### src/rtl/riscv_32m_muldiv_sequencer_pkg.sv
// Shared RV32M definitions for the multiply/divide sequencer.
// Contents: widths, RV32M func7/func3 encodings, FSM state encodings,
// the operand-conditioner payload struct and conditional-negate helpers.
// Optional feature macro used by the sequencer: RV32M_FAST_MUL_EN.
package riscv_32m_muldiv_sequencer_pkg;

   localparam int unsigned XLEN   = 32;
   localparam int unsigned CNT_W  = 5;
   localparam int unsigned PROD_W = 2 * XLEN;

   localparam logic [6:0] RV32M_FUNC7 = 7'b0000001;

   localparam logic [2:0] RV32M_FUNC3_MUL    = 3'b000;
   localparam logic [2:0] RV32M_FUNC3_MULH   = 3'b001;
   localparam logic [2:0] RV32M_FUNC3_MULHSU = 3'b010;
   localparam logic [2:0] RV32M_FUNC3_MULHU  = 3'b011;
   localparam logic [2:0] RV32M_FUNC3_DIV    = 3'b100;
   localparam logic [2:0] RV32M_FUNC3_DIVU   = 3'b101;
   localparam logic [2:0] RV32M_FUNC3_REM    = 3'b110;
   localparam logic [2:0] RV32M_FUNC3_REMU   = 3'b111;

   typedef enum logic [1:0] {
      MULDIV_STATE_IDLE = 2'd0,
      MULDIV_STATE_MUL  = 2'd1,
      MULDIV_STATE_DIV  = 2'd2,
      MULDIV_STATE_FIX  = 2'd3
   } muldiv_state_e;

   // Magnitudes and sign flags of both operands as seen by the selected op.
   typedef struct packed {
      logic [XLEN-1:0] abs_a;
      logic [XLEN-1:0] abs_b;
      logic            neg_a;
      logic            neg_b;
   } operand_cond_t;

   function automatic logic [XLEN-1:0] neg_if32(input logic [XLEN-1:0] v, input logic n);
      return n ? XLEN'(-v) : v;
   endfunction

   function automatic logic [PROD_W-1:0] neg_if64(input logic [PROD_W-1:0] v, input logic n);
      return n ? PROD_W'(-v) : v;
   endfunction

endpackage

### src/rtl/riscv_32m_muldiv_sequencer_operand_conditioner.sv
// Combinational operand conditioner for RV32M ops.
// Ports:
//   func3_i : RV32M op select (decides which operands are signed)
//   in0_i   : rs1 operand
//   in1_i   : rs2 operand
//   cond_o  : magnitudes and sign flags of both operands
module riscv_32m_muldiv_sequencer_operand_conditioner
   import riscv_32m_muldiv_sequencer_pkg::*;
(
   input  logic [2:0]      func3_i,
   input  logic [XLEN-1:0] in0_i,
   input  logic [XLEN-1:0] in1_i,
   output operand_cond_t   cond_o
);

   logic signed_a;
   logic signed_b;
   logic neg_a;
   logic neg_b;

   // Signedness of rs1/rs2 per op; MULHSU treats only rs1 as signed.
   always_comb begin
      signed_a = 1'b0;
      signed_b = 1'b0;
      case (func3_i)
         RV32M_FUNC3_MUL,
         RV32M_FUNC3_MULH,
         RV32M_FUNC3_DIV,
         RV32M_FUNC3_REM: begin
            signed_a = 1'b1;
            signed_b = 1'b1;
         end
         RV32M_FUNC3_MULHSU: signed_a = 1'b1;
         default: ;
      endcase
   end

   assign neg_a = signed_a & in0_i[XLEN-1];
   assign neg_b = signed_b & in1_i[XLEN-1];

   assign cond_o.neg_a = neg_a;
   assign cond_o.neg_b = neg_b;
   assign cond_o.abs_a = neg_if32(in0_i, neg_a);
   assign cond_o.abs_b = neg_if32(in1_i, neg_b);

endmodule

### src/rtl/riscv_32m_muldiv_sequencer.sv
// Multi-cycle RV32M multiply/divide sequencer running beside the 32I ALU.
// Iterative shift-add multiply and restoring divide on magnitudes, with a
// single sign fix-up cycle before the result is registered.
// Optional macro RV32M_FAST_MUL_EN: multiply ops use a single-cycle product
// computed on the accept edge and go straight to the fix-up cycle.
// Ports:
//   clock_i  : core clock, rising edge
//   reset_i  : asynchronous active-high reset
//   req_i    : start request, sampled only while idle
//   func3_i  : RV32M op select, captured on accept
//   in0_i    : rs1 operand, captured on accept
//   in1_i    : rs2 operand, captured on accept
//   flush_i  : abort any operation in flight (no done, result untouched)
//   busy_o   : high while an accepted op is in progress
//   done_o   : one-cycle pulse, out_o valid in this cycle
//   out_o    : result, held until the next done_o
module riscv_32m_muldiv_sequencer
   import riscv_32m_muldiv_sequencer_pkg::*;
(
   input  logic            clock_i,
   input  logic            reset_i,
   input  logic            req_i,
   input  logic [2:0]      func3_i,
   input  logic [XLEN-1:0] in0_i,
   input  logic [XLEN-1:0] in1_i,
   input  logic            flush_i,
   output logic            busy_o,
   output logic            done_o,
   output logic [XLEN-1:0] out_o
);

   muldiv_state_e     state_q, state_d;
   logic [CNT_W-1:0]  cnt_q, cnt_d;
   logic [2:0]        func3_q, func3_d;
   // Multiplicand for MUL, divisor for DIV.
   logic [XLEN-1:0]   opnd_q, opnd_d;
   // MUL: {partial product, remaining multiplier bits}; DIV: {remainder, quotient}.
   logic [PROD_W-1:0] acc_q, acc_d;
   logic              neg_a_q, neg_a_d;
   logic              neg_b_q, neg_b_d;
   // Result in acc is already final (special cases, fast multiply).
   logic              nofix_q, nofix_d;
   logic              busy_q, busy_d;
   logic              done_q, done_d;
   logic [XLEN-1:0]   out_q, out_d;

   operand_cond_t     cond;
   logic              div_by_zero;
   logic              div_overflow;

   riscv_32m_muldiv_sequencer_operand_conditioner u_cond (
      .func3_i (func3_i),
      .in0_i   (in0_i),
      .in1_i   (in1_i),
      .cond_o  (cond)
   );

   assign div_by_zero  = (in1_i == '0);
   assign div_overflow = ((func3_i == RV32M_FUNC3_DIV) || (func3_i == RV32M_FUNC3_REM)) &&
                         (in0_i == {1'b1, {(XLEN-1){1'b0}}}) && (in1_i == '1);

`ifdef RV32M_FAST_MUL_EN
   // 33x33 signed product; modulo 2^64 it equals the 64-bit product of the
   // sign/zero-extended operands.
   logic              fast_sa;
   logic              fast_sb;
   logic [PROD_W-1:0] fast_a;
   logic [PROD_W-1:0] fast_b;
   logic [PROD_W-1:0] fast_prod;

   assign fast_sa   = (func3_i != RV32M_FUNC3_MULHU);
   assign fast_sb   = ~func3_i[1];
   assign fast_a    = {{XLEN{fast_sa & in0_i[XLEN-1]}}, in0_i};
   assign fast_b    = {{XLEN{fast_sb & in1_i[XLEN-1]}}, in1_i};
   assign fast_prod = PROD_W'(fast_a * fast_b);
`endif

   // Shift-add step: add multiplicand to the upper half when the current
   // multiplier LSB is set, then shift the whole accumulator right.
   logic [XLEN:0]     mul_sum;
   logic [PROD_W-1:0] mul_next;

   assign mul_sum  = {1'b0, acc_q[PROD_W-1:XLEN]} + (acc_q[0] ? {1'b0, opnd_q} : '0);
   assign mul_next = {mul_sum, acc_q[XLEN-1:1]};

   // Restoring step: shift the next dividend bit into the remainder and
   // keep the difference only if it did not go negative.
   logic [XLEN:0]     div_shift;
   logic              div_ge;
   logic [XLEN-1:0]   div_sub;
   logic [PROD_W-1:0] div_next;

   assign div_shift = {acc_q[PROD_W-1:XLEN], acc_q[XLEN-1]};
   assign div_ge    = (div_shift >= {1'b0, opnd_q});
   assign div_sub   = div_shift[XLEN-1:0] - opnd_q;
   assign div_next  = {(div_ge ? div_sub : div_shift[XLEN-1:0]), acc_q[XLEN-2:0], div_ge};

   // Sign fix-up values used in the FIX cycle.
   logic              fix_neg_q;
   logic [PROD_W-1:0] fix_prod;
   logic [XLEN-1:0]   fix_quot;
   logic [XLEN-1:0]   fix_rem;
   logic [XLEN-1:0]   fix_out;

   assign fix_neg_q = ~nofix_q & (neg_a_q ^ neg_b_q);
   assign fix_prod  = neg_if64(acc_q, fix_neg_q);
   assign fix_quot  = neg_if32(acc_q[XLEN-1:0], fix_neg_q);
   assign fix_rem   = neg_if32(acc_q[PROD_W-1:XLEN], ~nofix_q & neg_a_q);

   always_comb begin
      fix_out = '0;
      case (func3_q)
         RV32M_FUNC3_MUL:                     fix_out = fix_prod[XLEN-1:0];
         RV32M_FUNC3_MULH,
         RV32M_FUNC3_MULHSU,
         RV32M_FUNC3_MULHU:                   fix_out = fix_prod[PROD_W-1:XLEN];
         RV32M_FUNC3_DIV,  RV32M_FUNC3_DIVU:  fix_out = fix_quot;
         default:                             fix_out = fix_rem;
      endcase
   end

   // Next-state and output logic.
   always_comb begin
      state_d = state_q;
      cnt_d   = cnt_q;
      func3_d = func3_q;
      opnd_d  = opnd_q;
      acc_d   = acc_q;
      neg_a_d = neg_a_q;
      neg_b_d = neg_b_q;
      nofix_d = nofix_q;
      out_d   = out_q;
      done_d  = 1'b0;

      case (state_q)
         MULDIV_STATE_IDLE: begin
            if (req_i) begin
               func3_d = func3_i;
               neg_a_d = cond.neg_a;
               neg_b_d = cond.neg_b;
               nofix_d = 1'b0;
               cnt_d   = '0;
               if (!func3_i[2]) begin
`ifdef RV32M_FAST_MUL_EN
                  acc_d   = fast_prod;
                  nofix_d = 1'b1;
                  state_d = MULDIV_STATE_FIX;
`else
                  opnd_d  = cond.abs_a;
                  acc_d   = {{XLEN{1'b0}}, cond.abs_b};
                  state_d = MULDIV_STATE_MUL;
`endif
               end else if (div_by_zero) begin
                  acc_d   = {in0_i, {XLEN{1'b1}}};
                  nofix_d = 1'b1;
                  state_d = MULDIV_STATE_FIX;
               end else if (div_overflow) begin
                  acc_d   = {{XLEN{1'b0}}, 1'b1, {(XLEN-1){1'b0}}};
                  nofix_d = 1'b1;
                  state_d = MULDIV_STATE_FIX;
               end else begin
                  opnd_d  = cond.abs_b;
                  acc_d   = {{XLEN{1'b0}}, cond.abs_a};
                  state_d = MULDIV_STATE_DIV;
               end
            end
         end
         MULDIV_STATE_MUL: begin
            acc_d = mul_next;
            cnt_d = cnt_q + 1'b1;
            if (cnt_q == CNT_W'(XLEN-1)) begin
               cnt_d   = '0;
               state_d = MULDIV_STATE_FIX;
            end
         end
         MULDIV_STATE_DIV: begin
            acc_d = div_next;
            cnt_d = cnt_q + 1'b1;
            if (cnt_q == CNT_W'(XLEN-1)) begin
               cnt_d   = '0;
               state_d = MULDIV_STATE_FIX;
            end
         end
         default: begin
            out_d   = fix_out;
            done_d  = 1'b1;
            state_d = MULDIV_STATE_IDLE;
         end
      endcase

      // Flush wins over accept and over completion; result stays untouched.
      if (flush_i) begin
         state_d = MULDIV_STATE_IDLE;
         cnt_d   = '0;
         done_d  = 1'b0;
         out_d   = out_q;
      end
   end

   assign busy_d = (state_d != MULDIV_STATE_IDLE);

   always_ff @(posedge clock_i or posedge reset_i) begin
      if (reset_i) begin
         state_q <= MULDIV_STATE_IDLE;
         cnt_q   <= '0;
         func3_q <= '0;
         opnd_q  <= '0;
         acc_q   <= '0;
         neg_a_q <= 1'b0;
         neg_b_q <= 1'b0;
         nofix_q <= 1'b0;
         busy_q  <= 1'b0;
         done_q  <= 1'b0;
         out_q   <= '0;
      end else begin
         state_q <= state_d;
         cnt_q   <= cnt_d;
         func3_q <= func3_d;
         opnd_q  <= opnd_d;
         acc_q   <= acc_d;
         neg_a_q <= neg_a_d;
         neg_b_q <= neg_b_d;
         nofix_q <= nofix_d;
         busy_q  <= busy_d;
         done_q  <= done_d;
         out_q   <= out_d;
      end
   end

   assign busy_o = busy_q;
   assign done_o = done_q;
   assign out_o  = out_q;

endmodule

### config.mk
export PLATFORM = ihp-sg13g2
export DESIGN_NAME = riscv_32m_muldiv_sequencer
export DESIGN_NICKNAME = d
export VERILOG_FILES = /design/src/rtl/riscv_32m_muldiv_sequencer_pkg.sv /design/src/rtl/riscv_32m_muldiv_sequencer_operand_conditioner.sv /design/src/rtl/riscv_32m_muldiv_sequencer.sv
export SDC_FILE = /design/constraint.sdc
export NUM_CORES = 1
export LEC_CHECK = 0
export BUFFER_PORTS_ARGS = -buffer_cell sg13g2_buf_2
export CAP_MARGIN = 20
export CORE_MARGIN = 20
export CORE_UTILIZATION = 45
export CTS_CLUSTER_DIAMETER = 200
export DETAILED_ROUTE_END_ITERATION = 7
export GPL_TIMING_DRIVEN = 0
export PLACE_DENSITY = 0.6
export SLEW_MARGIN = 5
export SYNTH_ARGS = -nofsm -noshare
export SYNTH_HDL_FRONTEND = slang
export SYNTH_HIERARCHICAL = 1
export SYNTH_SLANG_ARGS = --single-unit
### constraint.sdc
create_clock -name clock_i -period 3.8 [get_ports clock_i]
set_input_delay 0.19 -clock clock_i [delete_from_list [all_inputs] [get_ports clock_i]]
set_output_delay 0.19 -clock clock_i [all_outputs]
set_load 0.02 [all_outputs]
### ihp-sg13g2_excerpts/config.mk
# Excerpt of ihp-sg13g2/config.mk
# The design's config.mk overrides what is set with ?=.
export DONT_USE_CELLS += \
sg13g2_lgcp_1 \
sg13g2_sighold \
sg13g2_slgcp_1 \
sg13g2_dfrbp_2
export IO_PLACER_V ?= Metal2
export IO_PLACER_H ?= Metal3
export MIN_ROUTING_LAYER    ?= Metal2
export MAX_ROUTING_LAYER    ?= Metal5
### ihp-sg13g2_excerpts/tech.lef
# Excerpt of ihp-sg13g2/lef/sg13g2_tech.lef
LAYER Metal2
  TYPE ROUTING ;
  DIRECTION VERTICAL ;
  PITCH 0.48 ;
  WIDTH 0.20 ;
END Metal2
LAYER Metal3
  TYPE ROUTING ;
  DIRECTION HORIZONTAL ;
  PITCH 0.42 ;
  WIDTH 0.20 ;
END Metal3
LAYER Metal4
  TYPE ROUTING ;
  DIRECTION VERTICAL ;
  PITCH 0.48 ;
  WIDTH 0.20 ;
END Metal4
LAYER Metal5
  TYPE ROUTING ;
  DIRECTION HORIZONTAL ;
  PITCH 0.42 ;
  WIDTH 0.20 ;
END Metal5
# Excerpt of ihp-sg13g2/lef/sg13g2_stdcell.lef
SITE CoreSite
  CLASS CORE ;
  SIZE 0.48 BY 3.78 ;
END CoreSite
### ihp-sg13g2_excerpts/setRC.tcl
# Excerpt of ihp-sg13g2/setRC.tcl
# Resistance in kohm and capacitance in pF, per um of wire. Final timing uses extracted values instead.
set_layer_rc -layer Metal2 -resistance 2.53519E-03 -capacitance 1.69121E-04
set_layer_rc -layer Metal3 -resistance 1.54329E-03 -capacitance 1.82832E-04
set_layer_rc -layer Metal4 -resistance 6.31424E-04 -capacitance 1.66454E-04
set_layer_rc -layer Metal5 -resistance 6.84051E-04 -capacitance 8.57431E-05
set_wire_rc -signal -resistance 2.07259E-03 -capacitance 1.73072E-04
set_wire_rc -clock -resistance 2.48603E-03 -capacitance 1.44812E-04
### ihp-sg13g2_excerpts/cells.lib
/* An excerpt, not the whole library; the values are those that the flow read. Cells: for some kinds
   of gate, the type with the most instances after synthesis. It also covers part of the worst setup
   path after synthesis. Delay tables are given for some arcs of that path. Further tables are
   examples, with their first few index points only. Other cells, attributes and tables are omitted.
   */
/* ihp-sg13g2/lib/sg13g2_stdcell_typ_1p20V_25C.lib */
library (sg13g2_stdcell_typ_1p20V_25C) {
  delay_model : table_lookup;
  capacitive_load_unit (1,pf);
  leakage_power_unit : "1pW";
  time_unit : "1ns";
  voltage_unit : "1V";
  nom_temperature : 25;
  nom_voltage : 1.2;
  operating_conditions (sg13g2_stdcell_typ_1p20V_25C) {
    process : 1;
    temperature : 25;
    voltage : 1.2;
  }
  power_lut_template (POWER_7x7ds1) {
    variable_1 : input_transition_time;
    variable_2 : total_output_net_capacitance;
  }
  lu_table_template (TIMING_DELAY_7x7ds1) {
    variable_1 : input_net_transition;
    variable_2 : total_output_net_capacitance;
  }
  cell (sg13g2_buf_1) {
    area : 7.2576;
    cell_leakage_power : 110.317;
    pin (X) {
      direction : "output";
      function : "A";
    }
    pin (A) {
      direction : "input";
      capacitance : 0.00226339;
    }
  }
  cell (sg13g2_nand2_1) {
    area : 7.2576;
    cell_leakage_power : 81.2456;
    pin (Y) {
      direction : "output";
      function : "!(A*B)";
    }
    pin (A) {
      direction : "input";
      capacitance : 0.00288593;
    }
    pin (B) {
      direction : "input";
      capacitance : 0.00297812;
    }
  }
  cell (sg13g2_nand3b_1) {
    area : 12.7008;
    pin (Y) {
      direction : "output";
      function : "!(!A_N*B*C)";
      timing () {
        related_pin : "B";
        timing_sense : negative_unate;
        timing_type : combinational;
        cell_fall (TIMING_DELAY_7x7ds1) {
          index_1 ("0.0186, 0.0966, 0.174, 0.3294, 0.6408, 1.263, 2.5074");
          index_2 ("0.001, 0.0234, 0.039, 0.0648, 0.108, 0.18, 0.3");
          values ( \
            "0.0562315, 0.19242, 0.285745, 0.439816, 0.697499, 1.12695, 1.84265", \
            "0.0810279, 0.225939, 0.319727, 0.47418, 0.73225, 1.16213, 1.87851", \
            "0.0980159, 0.25704, 0.352557, 0.507577, 0.765987, 1.19567, 1.91296", \
            "0.121287, 0.31072, 0.413477, 0.572987, 0.832639, 1.26295, 1.97972", \
            "0.153734, 0.397579, 0.516569, 0.692803, 0.964421, 1.39853, 2.11516", \
            "0.200712, 0.527741, 0.677613, 0.888549, 1.195, 1.65775, 2.38904", \
            "0.271947, 0.712413, 0.913553, 1.18291, 1.56147, 2.09513, 2.89043" \
          );
        }
      }
    }
    pin (A_N) {
      direction : "input";
      capacitance : 0.00222256;
    }
    pin (B) {
      direction : "input";
      capacitance : 0.00297309;
    }
    pin (C) {
      direction : "input";
      capacitance : 0.00298984;
    }
  }
  cell (sg13g2_nor2_1) {
    area : 7.2576;
    cell_leakage_power : 82.9235;
    pin (Y) {
      direction : "output";
      function : "!(A+B)";
    }
    pin (A) {
      direction : "input";
      capacitance : 0.00304068;
    }
    pin (B) {
      direction : "input";
      capacitance : 0.00291906;
    }
  }
  cell (sg13g2_o21ai_1) {
    area : 9.072;
    cell_leakage_power : 126.64;
    pin (Y) {
      direction : "output";
      function : "!((A1+A2)*B1)";
      timing () {
        related_pin : "A2";
        timing_sense : negative_unate;
        timing_type : combinational;
        cell_rise (TIMING_DELAY_7x7ds1) {
          index_1 ("0.0186, 0.0966, 0.174, 0.3294, 0.6408, 1.263, 2.5074");
          index_2 ("0.001, 0.0234, 0.039, 0.0648, 0.108, 0.18, 0.3");
          values ( \
            "0.0584838, 0.216364, 0.323736, 0.501108, 0.797254, 1.29094, 2.11355", \
            "0.0878974, 0.251992, 0.359716, 0.537206, 0.834034, 1.32767, 2.1505", \
            "0.108542, 0.286795, 0.394957, 0.572486, 0.869307, 1.3633, 2.186", \
            "0.138326, 0.351492, 0.466028, 0.646014, 0.942668, 1.43697, 2.25916", \
            "0.182284, 0.454787, 0.590403, 0.787454, 1.09313, 1.58775, 2.4096", \
            "0.246029, 0.602823, 0.773941, 1.01491, 1.36082, 1.8818, 2.7062", \
            "0.341258, 0.812032, 1.03885, 1.34698, 1.78162, 2.39048, 3.28783" \
          );
        }
      }
      internal_power () {
        related_pin : "B1";
        rise_power (POWER_7x7ds1) {
          index_1 ("0.0186, 0.0966");
          index_2 ("0.001, 0.0234");
          values ( \
            "0.00172614, 0.00224959", \
            "0.00156982, 0.00200902" \
          );
        }
      }
    }
    pin (A1) {
      direction : "input";
      capacitance : 0.00337155;
    }
    pin (A2) {
      direction : "input";
      capacitance : 0.0033406;
    }
    pin (B1) {
      direction : "input";
      capacitance : 0.00320963;
    }
  }
  cell (sg13g2_xnor2_1) {
    area : 14.5152;
    cell_leakage_power : 194.767;
    pin (Y) {
      direction : "output";
      function : "!(A^B)";
      internal_power () {
        related_pin : "B";
        rise_power (POWER_7x7ds1) {
          index_1 ("0.0186, 0.0966, 0.174");
          index_2 ("0.001, 0.0234, 0.039");
          values ( \
            "0.00795466, 0.0079216, 0.00774113", \
            "0.00761747, 0.00777512, 0.00773681", \
            "0.00762305, 0.00778906, 0.00773407" \
          );
        }
      }
    }
    pin (A) {
      direction : "input";
      capacitance : 0.00562179;
    }
    pin (B) {
      direction : "input";
      capacitance : 0.00508831;
    }
  }
}
* Word-level counts from Yosys, hierarchy flattened
Index checks and enable logic that the tools add are counted.
Cells by class: $add $sub $neg 8, $lt $le $gt $ge 1, eq/ne operators 18, multiplexer cells 34, bitwise operators 8, reductions and logical operators 21
Operators by type and width (number):
- two-way mux 32 bit | 10
- two-way mux 64 bit | 4
- case mux 64 bit (3 select lines) | 1
- negation 32 bit | 4
- case mux 32 bit (3 select lines) | 1
- equality test 32 bit (second input constant) | 2
- negation 64 bit | 1
- adder 32 x 32 -> 33 bit | 1
- greater-or-equal comparator 33 x 32 -> 1 bit | 1
- zero test 32 bit | 1
- subtractor 32 bit | 1
- two-way mux 5 bit | 3
- equality test 3 bit (second input constant) | 4
- case mux 5 bit (2 select lines) | 1
- equality test 3 x 2 -> 1 bit (second input constant) | 3
- two-way mux 1 bit | 9
- two-way mux 2 bit | 4
- AND reduction 2 bit | 4
- equality test 3 x 1 -> 1 bit (second input constant) | 2
- zero test 3 bit | 2
- inequality test 2 bit (second input constant) | 3
- nonzero test 3 bit | 2
- OR reduction 3 bit | 2
- adder 5 x 1 -> 5 bit (second input constant) | 1
- 16 further kinds | 23
Storage, ports and cells: bits in registers 143, input port bits 71, output and inout port bits 34, logic and storage cells 101

* Longest topological paths before layout
word-level depth 11, gate-level depth with buffers 22, mapped depth without buffers 15

* By module
Netlist, hierarchy kept.
By module, submodules not included:
- riscv_32m_muldiv_sequencer | instances 1, cells each 2059, area each 25899.6 um^2, sequential area each 7005.4 um^2
- riscv_32m_muldiv_sequencer_operand_conditioner | instances 1, cells each 214, area each 2199.1 um^2, sequential area each 0.0 um^2

* Worst setup path before layout
OpenSTA, ideal clock, no wires.
path type register to register, start point register acc_q[33], end point register out_q[31] (netlist: out_o[31]), setup time 122 ps, data arrival time 2449 ps, required time 3678 ps, slack 1229 ps, stages on the path, launching flop included 23, path buffers 7, period minus slack after synthesis 2571 ps, cells stage by stage dfrbpq_1 buf_8 nor4_2 nand3b_1 buf_4 or4_1 buf_4 nor3_2 nand3_1 buf_4 nor3_2 and4_1 buf_2 nor2b_2 nor2b_2 buf_8 nand3_1 buf_4 o21ai_1 xnor2_1 a22oi_1 o21ai_1 mux2_1
Between the ends: longest elaborated chain between the ends 3, elaborated cells between the ends (all ways) 5, those cells by class add/sub (2); mux (3)
RTL lines:
- from (decl) | line riscv_32m_muldiv_sequencer.sv:38 | logic [PROD_W-1:0] acc_q, acc_d;
- from (signal assigned) | line riscv_32m_muldiv_sequencer.sv:208 | acc_q <= '0;
- from (signal assigned) | line riscv_32m_muldiv_sequencer.sv:220 | acc_q <= acc_d;
- negation 64 bit or negation 32 bit (tied branches) | line riscv_32m_muldiv_sequencer_pkg.sv:42, riscv_32m_muldiv_sequencer_pkg.sv:38
- two-way mux 64 bit or two-way mux 32 bit (tied branches) | line riscv_32m_muldiv_sequencer_pkg.sv:42, riscv_32m_muldiv_sequencer_pkg.sv:38
- case mux 32 bit (3 select lines) * | line riscv_32m_muldiv_sequencer.sv:112 | case (func3_q)
- to (signal assigned) | line riscv_32m_muldiv_sequencer.sv:226 | out_q <= out_d;
- to (decl) | line riscv_32m_muldiv_sequencer.sv:45 | logic [XLEN-1:0] out_q, out_d;
Mark *: on every way between the ends. The rest lies on a longest branch, timed or not. A chain may end at the register's enable or synchronous reset.

* Final worst setup path
start point register acc_q[0], end point register acc_q[60]
Between the ends: longest elaborated chain between the ends 3
RTL lines:
- two-way mux 32 bit | line riscv_32m_muldiv_sequencer.sv:83 | assign mul_sum = {1'b0, acc_q[PROD_W-1:XLEN]} + (acc_q[0] ? {1'b0, opnd_q} : '0);
- adder 32 x 32 -> 33 bit | line riscv_32m_muldiv_sequencer.sv:83
- case mux 64 bit (3 select lines) | line riscv_32m_muldiv_sequencer.sv:135 | case (state_q)
Every way passes these cells.

* Use of the excerpt's cells after synthesis
Instances and area:
- o21ai_1 | number 253, total area 2295.2 um^2
- buf_1 | number 221, total area 1603.9 um^2
- nor2_1 | number 216, total area 1567.6 um^2
- xnor2_1 | number 205, total area 2975.6 um^2
- nand2_1 | number 205, total area 1487.8 um^2
- nand3b_1 | number 9, total area 114.3 um^2
- types not in the excerpt (30) | number 1164, total area 18054.1 um^2
- total | number 2273, total area 28098.6 um^2

* Worst setup path after synthesis, arc by arc
OpenSTA, ideal clock, no wires.
Start of the path: path type register to register, launch clock arrival 0.0000 ns
Arc by arc:
- dfrbpq_1 | timing arc CLK->Q, transitions rise->fall, input slew 0.0000 ns, fanout 1, load capacitance 0.0084 pF, arc delay 0.1635 ns, arrival at the output 0.1635 ns
- buf_8 | timing arc A->X, transitions fall->fall, input slew 0.0358 ns, fanout 10, load capacitance 0.0394 pF, arc delay 0.0848 ns, arrival at the output 0.2483 ns
- nor4_2 | timing arc B->Y, transitions fall->rise, input slew 0.0307 ns, fanout 5, load capacitance 0.0152 pF, arc delay 0.1958 ns, arrival at the output 0.4441 ns
- nand3b_1 | timing arc B->Y, transitions rise->fall, input slew 0.1886 ns, fanout 1, load capacitance 0.0036 pF, arc delay 0.1186 ns, arrival at the output 0.5627 ns
- buf_4 | timing arc A->X, transitions fall->fall, input slew 0.0765 ns, fanout 5, load capacitance 0.0140 pF, arc delay 0.0993 ns, arrival at the output 0.6620 ns
- or4_1 | timing arc D->X, transitions fall->fall, input slew 0.0277 ns, fanout 1, load capacitance 0.0036 pF, arc delay 0.1536 ns, arrival at the output 0.8156 ns
- buf_4 | timing arc A->X, transitions fall->fall, input slew 0.0438 ns, fanout 5, load capacitance 0.0174 pF, arc delay 0.0860 ns, arrival at the output 0.9016 ns
- nor3_2 | timing arc C->Y, transitions fall->rise, input slew 0.0291 ns, fanout 4, load capacitance 0.0123 pF, arc delay 0.1007 ns, arrival at the output 1.0023 ns
- nand3_1 | timing arc C->Y, transitions rise->fall, input slew 0.1139 ns, fanout 1, load capacitance 0.0036 pF, arc delay 0.1029 ns, arrival at the output 1.1053 ns
- buf_4 | timing arc A->X, transitions fall->fall, input slew 0.0607 ns, fanout 5, load capacitance 0.0174 pF, arc delay 0.0941 ns, arrival at the output 1.1994 ns
- nor3_2 | timing arc C->Y, transitions fall->rise, input slew 0.0297 ns, fanout 4, load capacitance 0.0112 pF, arc delay 0.0961 ns, arrival at the output 1.2954 ns
- and4_1 | timing arc D->X, transitions rise->rise, input slew 0.1097 ns, fanout 1, load capacitance 0.0027 pF, arc delay 0.1773 ns, arrival at the output 1.4727 ns
- buf_2 | timing arc A->X, transitions rise->rise, input slew 0.0386 ns, fanout 3, load capacitance 0.0088 pF, arc delay 0.0777 ns, arrival at the output 1.5504 ns
- nor2b_2 | timing arc B_N->Y, transitions rise->rise, input slew 0.0309 ns, fanout 4, load capacitance 0.0120 pF, arc delay 0.1170 ns, arrival at the output 1.6674 ns
- nor2b_2 | timing arc B_N->Y, transitions rise->rise, input slew 0.0712 ns, fanout 1, load capacitance 0.0087 pF, arc delay 0.1270 ns, arrival at the output 1.7944 ns
- buf_8 | timing arc A->X, transitions rise->rise, input slew 0.0583 ns, fanout 5, load capacitance 0.0152 pF, arc delay 0.0807 ns, arrival at the output 1.8750 ns
- nand3_1 | timing arc B->Y, transitions rise->fall, input slew 0.0230 ns, fanout 1, load capacitance 0.0036 pF, arc delay 0.0702 ns, arrival at the output 1.9453 ns
- buf_4 | timing arc A->X, transitions fall->fall, input slew 0.0639 ns, fanout 4, load capacitance 0.0120 pF, arc delay 0.0918 ns, arrival at the output 2.0371 ns
- o21ai_1 | timing arc A2->Y, transitions fall->rise, input slew 0.0259 ns, fanout 1, load capacitance 0.0051 pF, arc delay 0.0903 ns, arrival at the output 2.1274 ns
- xnor2_1 | timing arc B->Y, transitions rise->fall, input slew 0.0901 ns, fanout 1, load capacitance 0.0030 pF, arc delay 0.0750 ns, arrival at the output 2.2024 ns
- a22oi_1 | timing arc A2->Y, transitions fall->rise, input slew 0.0431 ns, fanout 1, load capacitance 0.0033 pF, arc delay 0.0844 ns, arrival at the output 2.2868 ns
- o21ai_1 | timing arc B1->Y, transitions rise->fall, input slew 0.0720 ns, fanout 1, load capacitance 0.0028 pF, arc delay 0.0536 ns, arrival at the output 2.3404 ns
- mux2_1 | timing arc A1->X, transitions fall->fall, input slew 0.0434 ns, fanout 1, load capacitance 0.0014 pF, arc delay 0.1085 ns, arrival at the output 2.4489 ns
End of the path: data arrival time 2.4489 ns, required time 3.6779 ns, slack 1.2290 ns

==> metrics.md <==
| Metric | Value |
|---|---|
| Row cnt | 65 |
| GR peak layer | Metal2 |
| Setup Viol. Count Final | 0 |
| Pleak | 1970 nW |
| Register clock-pin slew on the reported worst setup and hold paths | roughly 0.03 ns |
| Mapped Nets | 2,344 |
| Dpl cell area | between 30,000 and 40,000 sq um |
| Slowest cell on crit path | buf_4 |
| Crit path top cell by count | buf_2 |
| Setup_tns | 0 ns |
| Yosys reg bits | 143 |
| GP Congestion | approximately 0.55 |
| Nets | about 2,700 |
| Most frequent cells after synthesis | o21ai_1, buf_1, nor2_1, nand2_1, xnor2_1 |
| Critical R2R Capture | acc_q[60] |
| Main synth FF type | dfrbpq_1 |
| Status | finished with violations |
| Switching share of power | 36.1% |
| Xor/xnor share of the synthesized area | a little over an eighth |
| Post-synthesis compound-gate area fraction | a little over a fifth |
| Max VDD drop | 6530 uV |
| Antenna-violating nets left | 0 |
| Worst EP arrival | roughly 3.9 ns |
| Global route total overflow | 0 |
| Tapcells | 0 |
| Combinational power share | 43.4% |
| Root buffer cell | buf_8 |
| Mean Syn Cell Area | about 12 sq um |
| Simple-gate share of the synthesized area | a little over a quarter |
| DR DRC count | 0 |
| Yosys top cell area share | around 25% |
| Routed wire length | about 95 mm |
| Metal4 Usage GRT | under 10% |
| NetSw | around 2.8 mW |
| Post-Syn Area | roughly 28,000 sq um |
| GRT Overall Usage | between 10% and 20% |
| Cell Int Power | roughly 5 mW |
| Hold WS | 0.0365 ns |
| Initial antenna violation count | 0 |
| Clk Latency, worst-skew pair | 0.39 ns |
| Largest family of logic cells by synthesized area | simple AND/OR/NAND/NOR gates |
| Drt via density | slightly below 7 |
| Die Y | approximately 290 um |
| Post-route cell area | roughly 32,000 sq um |
| Worst reg2reg startpoint | acc_q[0] |
| Area Growth Syn to Fin | 14.0% |
| Largest net degree at the start of global routing | 17 |
| Register area share after synthesis | 24.9% |
| R2R depth | 22 |
| CP Capture Point | acc_q[60] |
| Buffers on Ports | 102 |
| Crit Path Class | reg2reg |
| Synth area leaders | dfrbpq_1, xnor2_1, o21ai_1, buf_1, a21oi_1 |
| Final core occ | about 52% |
| CP endpoint kind | flip-flop |
| GR Util Metal3 | around a quarter |
| Final Max Tran Viols | 0 |
| Failing checks | max-fanout violations |
| Power Density | 245 nW/um^2 |
| First DRT Iteration DRCs | 1,527 |
| Unrepaired setup endpoints after global routing | yes |
| Max-cap violations | 0 |
| Final min period | roughly 3.7 ns |
| Sequential power share | roughly 33% |
| Core ar. | a little over 60,000 sq um |
| Fillers | ~3,700 |
| Clock share of power | between 20% and 30% |
| Clk sinks | ~140 |
| Vias | around 18,000 |
| Fin. Hold Viols | 0 |
| R2R setup slack | 0.08 ns |
| ANT cells | 0 |
| Crit-path max FO | 8 |
| Relative slew slack | 80.2% |
| Initial core utilization | roughly 46% |
| Cells along the critical path | buf_1 -> buf_4 -> buf_2 -> buf_1 -> buf_2 -> buf_2 -> buf_4 -> buf_2 -> buf_4 -> buf_4 -> buf_4 -> buf_2 -> buf_2 -> buf_2 -> buf_4 -> buf_2 -> buf_4 -> nor2_1 -> a221oi_1 -> nand4_1 -> o21ai_1 -> nand3_1 |
| Metal2 Track Usage GR | between 30 and 40% |
| Num CTS Buffers | between 40 and 50 |
| Tightest Pin Transition | 0.497 ns |
| Critical Path Max Stage Delay | between 0.15 and 0.2 ns |
| Vias in the first global route | 17,635 |
| First-pass GRT wire length | 137 mm |
| Period utilisation layout | between 90% and 100% |
| First-pass DRT Iterations | 5 |
| Crit path launch type | flip-flop |
| Setup crit start | acc_q[0] |
| Count leader, synth | o21ai_1 |
| Synth warnings | 4 |
| Post-DP HPWL | approximately 79 mm |
| CTS tree | built |
| Share of post-route cells with drive strength above 1 | around 9.3% |
| Clock skew | 0.0116 ns |
| Die W | a little under 300 um |
| Mux contribution to synthesized area | 4.65% |
| Post-synth top area cell | dfrbpq_1 |
| WL/cell | around 36 um |
| Fmax | approximately 270 MHz |
| Required time at the worst-slack endpoint | approximately 4.0 ns |
| CTS HTree Levels | 5 |
| I/O Pins | 105 |
| Count of cell types in the netlist | 36 |
| Total Power | 7.85 mW |
| Hold Crit Class | in2reg |
| Clk buf depth | 3 |
| Cells after Synth | 2,273 |
| DIE AREA | 84,000 sq um |
| Max-fanout violation count | 1 |
[registers in the layout, indices dropped and copies added, names as in the netlist, 2 cells and up]
register and flops:
state_q 2, acc_q 64, out_o 32, opnd_q 32, cnt_q 5, func3_q 3
[critical path: cells and delay by family, from the launching register on]
kind	cells	cell delay (ns)
and+or+nand+nor	3	0.40
buffers and inverters	17	2.72
AOI/OAI and AO/OA	2	0.23
DFF	1	0.17
[cells in the final DEF, fill, tap and decap left out, drive strengths merged]
cell and instances:
and3 9, and2 24, or4 11, nand3 46, nor2 218, nor3 101
xnor2 205, a22oi 74, nand3b 9, nor4 53, nand2 205, mux2 72
nand2b 54, or3 11, a221oi 67, dlygate4sd3 2, and4 7, or2 26
a21oi 176, xor2 57, inv 93, nor2b 47, buf 612, o21ai 253
a21o 17, dfrbpq 143, nand4 32
[area by class of cell]
class,count,area [sq um],share of cell area (%)
Multi-Input combinational cell,1774,18400,57.5
Timing Repair Buffer,287,2340,7.31
Clock buffer,49,1500,4.69
Clock inverter,15,81.6,0.255
Inverter,78,430,1.34
Sequential cell,143,7010,21.9
Buffer,278,2260,7.07
[power by group through the flow]
stage	Sequential [mW]	Clock [mW]	Combinational [mW]
finish	2.56	1.88	3.41
detailed placement	2.58	0	3.29
floorplan	2.64	0	2.15
global placement	2.60	0	3.10
global route	2.58	1.96	3.66
CTS	2.56	1.89	3.32
[layer usage]
layer   part of all wire, %  wire (um)  vias up
Metal1                    -          -     8627
Metal2                   42      40500     8568
Metal3                   48      45600     1022
Metal4                  9.2       8770       52
Metal5                 0.57        540        -
[logic make-up (layout without fill, tap and decap cells)]
kind of cell / count (synthesis) / in the layout
AOI/OAI and AO/OA: 587 / 587
xor gates and xnor gates: 262 / 262
buffers and inverters: 356 / 707
DFF: 143 / 143
muxes: 72 / 72
and+or+nand+nor: 853 / 853
[what timing repair did]
item                                    in CTS  in global routing
pin swaps                                    0                  2
setup buffers                                0                  2
endpoints found under the setup margin      26                 24
hold buffers                                 2                  0
endpoints found under the hold margin        2                  0
resized for setup                           16                  7
[how the worst min path moves through the flow]
stage                           from    endpoint  slack [ns]  cells past startpoint
after floorplan            acc_q[25]   acc_q[25]        0.28                      2
after CTS                 func3_i[0]  func3_q[0]       0.009                      2
after global placement      out_o[0]    out_o[0]        0.30                      2
after detailed placement   out_o[26]   out_o[26]        0.30                      2
final                     func3_i[0]  func3_q[0]        0.04                      2
after global routing      func3_i[0]  func3_q[0]       0.005                      2
[per-stage QoR]
step                      setup slack [ns]  cells
after floorplan                      0.963   2273
after global placement              -0.405   2375
after detailed placement             -1.10   2556
after CTS                           0.0185   2622
after global routing               -0.0386   2624
final                               0.0806   2624
No activity file was read; power rests on OpenSTA's default activity.
